===== src/rtl/tt_um_carlosgs99_div_4bits_if.sv =====
// Request/response bundle of the sequential divider: operands in, quotient/remainder/status out.
interface tt_um_carlosgs99_div_4bits_if #(
  parameter int unsigned bits = 4
);
  logic                  start;
  logic [2*bits-1:0]     P;
  logic [bits-1:0]       B;
  logic                  busy;
  logic                  done;
  logic                  dz;
  logic [2*bits-1:0]     Q;
  logic [bits-1:0]       R;

  modport master (
    output start, P, B,
    input  busy, done, dz, Q, R
  );

  modport slave (
    input  start, P, B,
    output busy, done, dz, Q, R
  );
endinterface


===== src/rtl/tt_um_carlosgs99_div_4bits.sv =====
// Sequential restoring divider: 2*bits-wide dividend by bits-wide divisor, one quotient bit per cycle.
// Inverts the companion multiplier, so P = A*B divided by B returns A with zero remainder.
module tt_um_carlosgs99_div_4bits #(
  parameter int unsigned bits = 4
) (
  input  logic                              clk,
  input  logic                              rst,
  tt_um_carlosgs99_div_4bits_if.slave       bus
);

  localparam int unsigned DW = 2 * bits;
  localparam int unsigned RW = bits + 1;
  localparam int unsigned CW = (DW > 1) ? $clog2(DW) : 1;

  typedef enum logic {
    IDLE = 1'b0,
    RUN  = 1'b1
  } state_t;

  state_t          state, state_d;

  logic [DW-1:0]   dvd, dvd_d;
  logic [DW-1:0]   quo, quo_d;
  logic [bits-1:0] dvs, dvs_d;
  logic [bits-1:0] rem, rem_d;
  logic [CW-1:0]   cnt, cnt_d;

  logic            busy_q, busy_d;
  logic            done_q, done_d;
  logic            dz_q, dz_d;
  logic [DW-1:0]   q_q, q_d;
  logic [bits-1:0] r_q, r_d;

  logic [RW-1:0]   trial;
  logic [RW-1:0]   diff;
  logic            ge;
  logic [bits-1:0] rem_step;
  logic [DW-1:0]   quo_step;
  logic            last;

  // One restoring step. The partial remainder stays below the divisor, so the
  // borrow out of the (bits+1)-wide subtraction is exactly the "trial < divisor" test.
  always_comb begin
    trial    = {rem, dvd[DW-1]};
    diff     = trial - {1'b0, dvs};
    ge       = ~diff[RW-1];
    rem_step = ge ? diff[bits-1:0] : trial[bits-1:0];
    quo_step = {quo[DW-2:0], ge};
    last     = (cnt == CW'(DW - 1));
  end

  // Next-state and datapath control
  always_comb begin
    state_d = state;
    dvd_d   = dvd;
    quo_d   = quo;
    dvs_d   = dvs;
    rem_d   = rem;
    cnt_d   = cnt;
    busy_d  = busy_q;
    done_d  = 1'b0;
    dz_d    = dz_q;
    q_d     = q_q;
    r_d     = r_q;

    case (state)
      IDLE: begin
        if (bus.start) begin
          if (bus.B == '0) begin
            // Divide by zero completes on the accept edge without entering RUN.
            q_d    = '1;
            r_d    = '0;
            dz_d   = 1'b1;
            done_d = 1'b1;
          end else begin
            state_d = RUN;
            busy_d  = 1'b1;
            dvd_d   = bus.P;
            dvs_d   = bus.B;
            rem_d   = '0;
            quo_d   = '0;
            cnt_d   = '0;
          end
        end
      end

      RUN: begin
        rem_d = rem_step;
        quo_d = quo_step;
        dvd_d = {dvd[DW-2:0], 1'b0};
        cnt_d = cnt + CW'(1);
        if (last) begin
          state_d = IDLE;
          busy_d  = 1'b0;
          done_d  = 1'b1;
          dz_d    = 1'b0;
          q_d     = quo_step;
          r_d     = rem_step;
          cnt_d   = '0;
        end
      end

      default: begin
        state_d = IDLE;
        busy_d  = 1'b0;
      end
    endcase
  end

  // State and output registers
  always_ff @(posedge clk or negedge rst) begin
    if (!rst) begin
      state  <= IDLE;
      dvd    <= '0;
      quo    <= '0;
      dvs    <= '0;
      rem    <= '0;
      cnt    <= '0;
      busy_q <= 1'b0;
      done_q <= 1'b0;
      dz_q   <= 1'b0;
      q_q    <= '0;
      r_q    <= '0;
    end else begin
      state  <= state_d;
      dvd    <= dvd_d;
      quo    <= quo_d;
      dvs    <= dvs_d;
      rem    <= rem_d;
      cnt    <= cnt_d;
      busy_q <= busy_d;
      done_q <= done_d;
      dz_q   <= dz_d;
      q_q    <= q_d;
      r_q    <= r_d;
    end
  end

  assign bus.busy = busy_q;
  assign bus.done = done_q;
  assign bus.dz   = dz_q;
  assign bus.Q    = q_q;
  assign bus.R    = r_q;

endmodule


===== src/flat_wrapper.sv =====
// flat-port wrapper written by rule: the top's interface ports become plain ports
module tt_um_carlosgs99_div_4bits_flat 
#(
  parameter int unsigned bits = 4
)
  (clk, rst, bus_start, bus_P, bus_B, bus_busy, bus_done, bus_dz, bus_Q, bus_R);
  tt_um_carlosgs99_div_4bits_if #(.bits(bits)) bus_i ();
  input  logic clk;
  input  logic rst;
  input wire logic [$bits(bus_i.start)-1:0] bus_start;
  input wire logic [$bits(bus_i.P)-1:0] bus_P;
  input wire logic [$bits(bus_i.B)-1:0] bus_B;
  output wire logic [$bits(bus_i.busy)-1:0] bus_busy;
  output wire logic [$bits(bus_i.done)-1:0] bus_done;
  output wire logic [$bits(bus_i.dz)-1:0] bus_dz;
  output wire logic [$bits(bus_i.Q)-1:0] bus_Q;
  output wire logic [$bits(bus_i.R)-1:0] bus_R;
  assign bus_i.start = bus_start;
  assign bus_i.P = bus_P;
  assign bus_i.B = bus_B;
  assign bus_busy = bus_i.busy;
  assign bus_done = bus_i.done;
  assign bus_dz = bus_i.dz;
  assign bus_Q = bus_i.Q;
  assign bus_R = bus_i.R;
  tt_um_carlosgs99_div_4bits #(.bits(bits)) u_core (.clk(clk), .rst(rst), .bus(bus_i));
endmodule

===== config.mk =====
export PLATFORM = asap7
export DESIGN_NAME = tt_um_carlosgs99_div_4bits_flat
export DESIGN_NICKNAME = d
export VERILOG_FILES = /design/src/rtl/tt_um_carlosgs99_div_4bits_if.sv /design/src/rtl/tt_um_carlosgs99_div_4bits.sv /design/src/flat_wrapper.sv
export SDC_FILE = /design/constraint.sdc
export NUM_CORES = 1
export LEC_CHECK = 0
export CORE_ASPECT_RATIO = 2
export CORE_MARGIN = 0.75
export CORE_UTILIZATION = 46
export CORNER = TC
export CTS_BUF_LIST = BUFx8_ASAP7_75t_R
export CTS_CLUSTER_SIZE = 24
export DETAILED_ROUTE_END_ITERATION = 12
export DONT_BUFFER_PORTS = 1
export GPL_TIMING_DRIVEN = 0
export PLACE_DENSITY = 0.63
export SETUP_SLACK_MARGIN = 20.0
export SKIP_LAST_GASP = 1
export SLEW_MARGIN = 20
export SYNTH_ARGS = -nofsm -noshare
export SYNTH_HDL_FRONTEND = slang
export SYNTH_SLANG_ARGS = --single-unit

===== constraint.sdc =====
# times in ps, capacitances in fF
create_clock -name clk -period 561 [get_ports clk]
set_input_delay 112.2 -clock clk [delete_from_list [all_inputs] [get_ports clk]]
set_output_delay 112.2 -clock clk [all_outputs]
set_load 5 [all_outputs]

==> results.py <==
metrics = {
    "yosys": {
        "async_flop_share_pct": 100.0,
        "synth_top_area_cell": "DFFASRHQNx1",
        "synth_cells": 190,
        "yosys_warnings": 1,
        "synth_top_area_share_pct": 52.93,
        "synth_flop_cell": "DFFASRHQNx1",
        "synth.most_common_cell": "DFFASRHQNx1",
        "ys_seq_area_share_pct": 52.93,
        "synth_seq_cells": 42,
        "yosys-top-cells-count": "DFFASRHQNx1, INVx1, AOI21x1",
        "syn_avg_cell_area_um2": 0.1583,
        "synthDistinctLibCells": 31,
        "synthTopCellsByArea": "DFFASRHQNx1, AOI21x1, OAI21x1",
        "syn_area_um2": 30.08,
    },
    "die": {
        "die_y_um": 12.93,
        "die-area_um2": 93.34,
        "die_width_um": 7.217,
        "start_util_pct": 46.78,
        "core_area_um2": 64.30,
        "row_count": 42,
        "io_pins": 30,
    },
    "layout": {
        "diodes": 0,
        "area_growth_pct": 17.84,
        "final_cell_count_no_fill": 323,
        "drive_gt1_share_pct": 18.83,
        "n_fill_cell": 347,
        "nets": 255,
    },
    "drt": {
        "wl_um": 482,
        "num_vias": 1824,
        "drt.antenna.violating_nets": 0,
        "routedWlPerCell_um": 1.492,
        "wl_m4_um": 30,
        "highest_layer": "M5",
        "via_per_inst": 5.647,
        "m2Wirelength_um": 178,
        "drt_iter0_markers": 59,
        "drt_first_pass_iters": 2,
        "route.m3.wl_um": 257,
        "drc": 0,
    },
    "critical_path": {
        "required_ps": 604,
        "worstSetupStartpointType": "register",
        "path_class": "reg -> reg",
        "cp.arrival_ps": 354,
        "crit_fanout": 7,
        "crit_path_end_kind": "register",
    },
    "clock_network": {
        "root_buffer": "BUFx8",
        "path_clk_slew_ps": 17,
        "clock-sinks": 42,
        "cts_post_setup_buffers_inserted": 0,
        "cts-resized-gates": 0,
        "cts_htree_levels": 2,
        "cts-hold-fix-buffers": 0,
        "cts_tree": "done",
        "cts-buffers-inserted": 5,
        "clk_latency_ps": 49,
        "clockBufferDepth": 2,
    },
    "pwr": {
        "ir_drop_uv": 9788,
        "powerDensity_nw_per_um2": 13040,
        "cellLeakagePower_nw": 21.04,
        "total_power_uw": 462.1,
    },
    "global_routing": {
        "grt_util_all_layers_pct": 6.916,
        "grt_overflow": 0,
        "grt_pass1_wl_um": 791,
        "grt_max_degree": 43,
        "grt_pass1_vias": 1725,
    },
    "place": {
        "dp_slack_ps": 244.9,
        "place_hpwl_um": 364.9,
        "numPortBuffers": 0,
        "place.detailed.instances": 315,
        "gp_congestion": 0.4701,
    },
    "outcome": {
        "status": "completed",
    },
    "sta": {
        "rsz0062_at_grt": "false",
        "finalSetupTns_ps": 0,
        "fin_crit_sh_pct": 55.46,
        "finalMaxSlewViolations": 0,
        "slew_headroom_pct": 76.50,
        "fin_skew_ps": 2.631,
        "worst_slack_ps": 249.9,
        "period_needed_ps": 311.2,
        "fmax_ghz": 3.214,
        "setup_viol": 0,
        "hold_viol_final": 0,
        "worst_pin_slew_ps": 75.19,
    },
    "min_path": {
        "hold_path.class": "in -> async",
    },
    "flow_run": {
        "maxCapViolations": 0,
    },
}
cell usage in the layout, fill, tap and decap left out:
master	synthesis	final
AO221x1	2	2
OAI21x1	11	11
OR4x1	1	1
INVx4	1	1
BUFx8	0	5
AOI21x1	13	13
AND2x2	4	4
NAND2x1	12	12
AO21x1	11	11
AND2x6	1	1
BUFx2	8	8
AOI22x1	2	2
TIEHIx1	1	42
AO221x2	1	1
DFFASRHQNx1	42	42
AO22x2	2	2
INVx3	1	3
INVx5	0	1
OA211x2	8	8
MAJx2	1	1
NOR2x1	8	8
XNOR2x2	1	1
AO32x1	4	4
XOR2x2	1	1
AND2x4	2	2
OA21x2	3	3
OA22x2	1	1
BUFx12f	1	1
AND3x1	11	11
OR3x1	10	10
OR2x2	1	1
INVx1	23	23
FAx1	2	2
report_power, final:
part	total, mW	switching (mW)	internal [mW]
registers	0.186	0.0372	0.148
logic	0.212	0.118	0.0940
clock network	0.0648	0.0318	0.0330
total	0.462	0.187	0.275
state kept, by name, indices dropped and copies added, names as in the netlist:
| name | count |
|---|---|
| u_core.dvd | 8 |
| u_core.bus.Q | 8 |
| u_core.bus.busy | 1 |
| u_core.bus.R | 4 |
| u_core.quo | 7 |
| u_core.bus.dz | 1 |
| u_core.state | 1 |
| u_core.rem | 4 |
| u_core.dvs | 4 |
| u_core.bus.done | 1 |
| u_core.cnt | 3 |
cell families after synthesis:
group / Yosys count / synth area share, %
other: 1 / 0.1454
xor gates and xnor gates: 2 / 1.066
and+or+nand+nor: 50 / 15.27
adders and majority gates: 3 / 1.794
buffers and inverters: 34 / 6.689
AOI/OAI and AO/OA: 58 / 22.10
DFF: 42 / 52.93
final cells by class:
type	count	area, um^2	area share (%)
inverters	25	1.166	3.291
flip-flops and latches	42	15.92	44.92
plain buffers	9	0.8456	2.386
clock buffers	5	0.8748	2.468
multi-input cells	113	12.10	34.14
well taps	84	2.449	6.911
clock inverters	3	0.2479	0.6993
tie cells	42	1.837	5.183
critical path: stages, from the launching register on:
cell and delay (ps):
DFFASRHQNx1 75, INVx1 15, AND2x2 23, FAx1 31, AO21x1 31, AO221x1 37
AND2x4 29, OR3x1 33, AO32x1 31
path summary, 6_finish.rpt:
check,start,end,slack (ps),cells past startpoint
max in group asynchronous,rst,u_core.dvs[1]$_DFFE_PN0P_,507,0
setup / recovery,u_core.dvs[0]$_DFFE_PN0P_,u_core.bus.R[0]$_DFFE_PN0P_,250,8
setup reg to reg,u_core.dvs[0]$_DFFE_PN0P_,u_core.bus.R[0]$_DFFE_PN0P_,250,8
hold / removal,rst,u_core.bus.Q[5]$_DFFE_PN0P_,37,0
min in group clk,u_core.bus.dz$_DFFE_PN0P_,u_core.bus.dz$_DFFE_PN0P_,56,1
hold reg to reg,u_core.bus.dz$_DFFE_PN0P_,u_core.bus.dz$_DFFE_PN0P_,56,1
metal layers:
layer  global-route usage [%]  vias up
M1                          -      693
M2                      13.73     1050
M3                      14.59       65
M4                      2.166       16
M5                      3.315        0
M6                          0        0
M7                          0        -
through the flow:
step | util [%] | cell area [um^2] | hold slack (ps)
floorplan | - | 31.87 | 54.12
global placement | 53.38 | 34.32 | 55.60
detailed placement | 53.38 | 34.32 | 57.14
CTS | 55.12 | 35.44 | 37.06
global route | 55.12 | 35.44 | 35.63
finish | 55.12 | 35.44 | 37.47
Power figures use the tool's default switching activity.
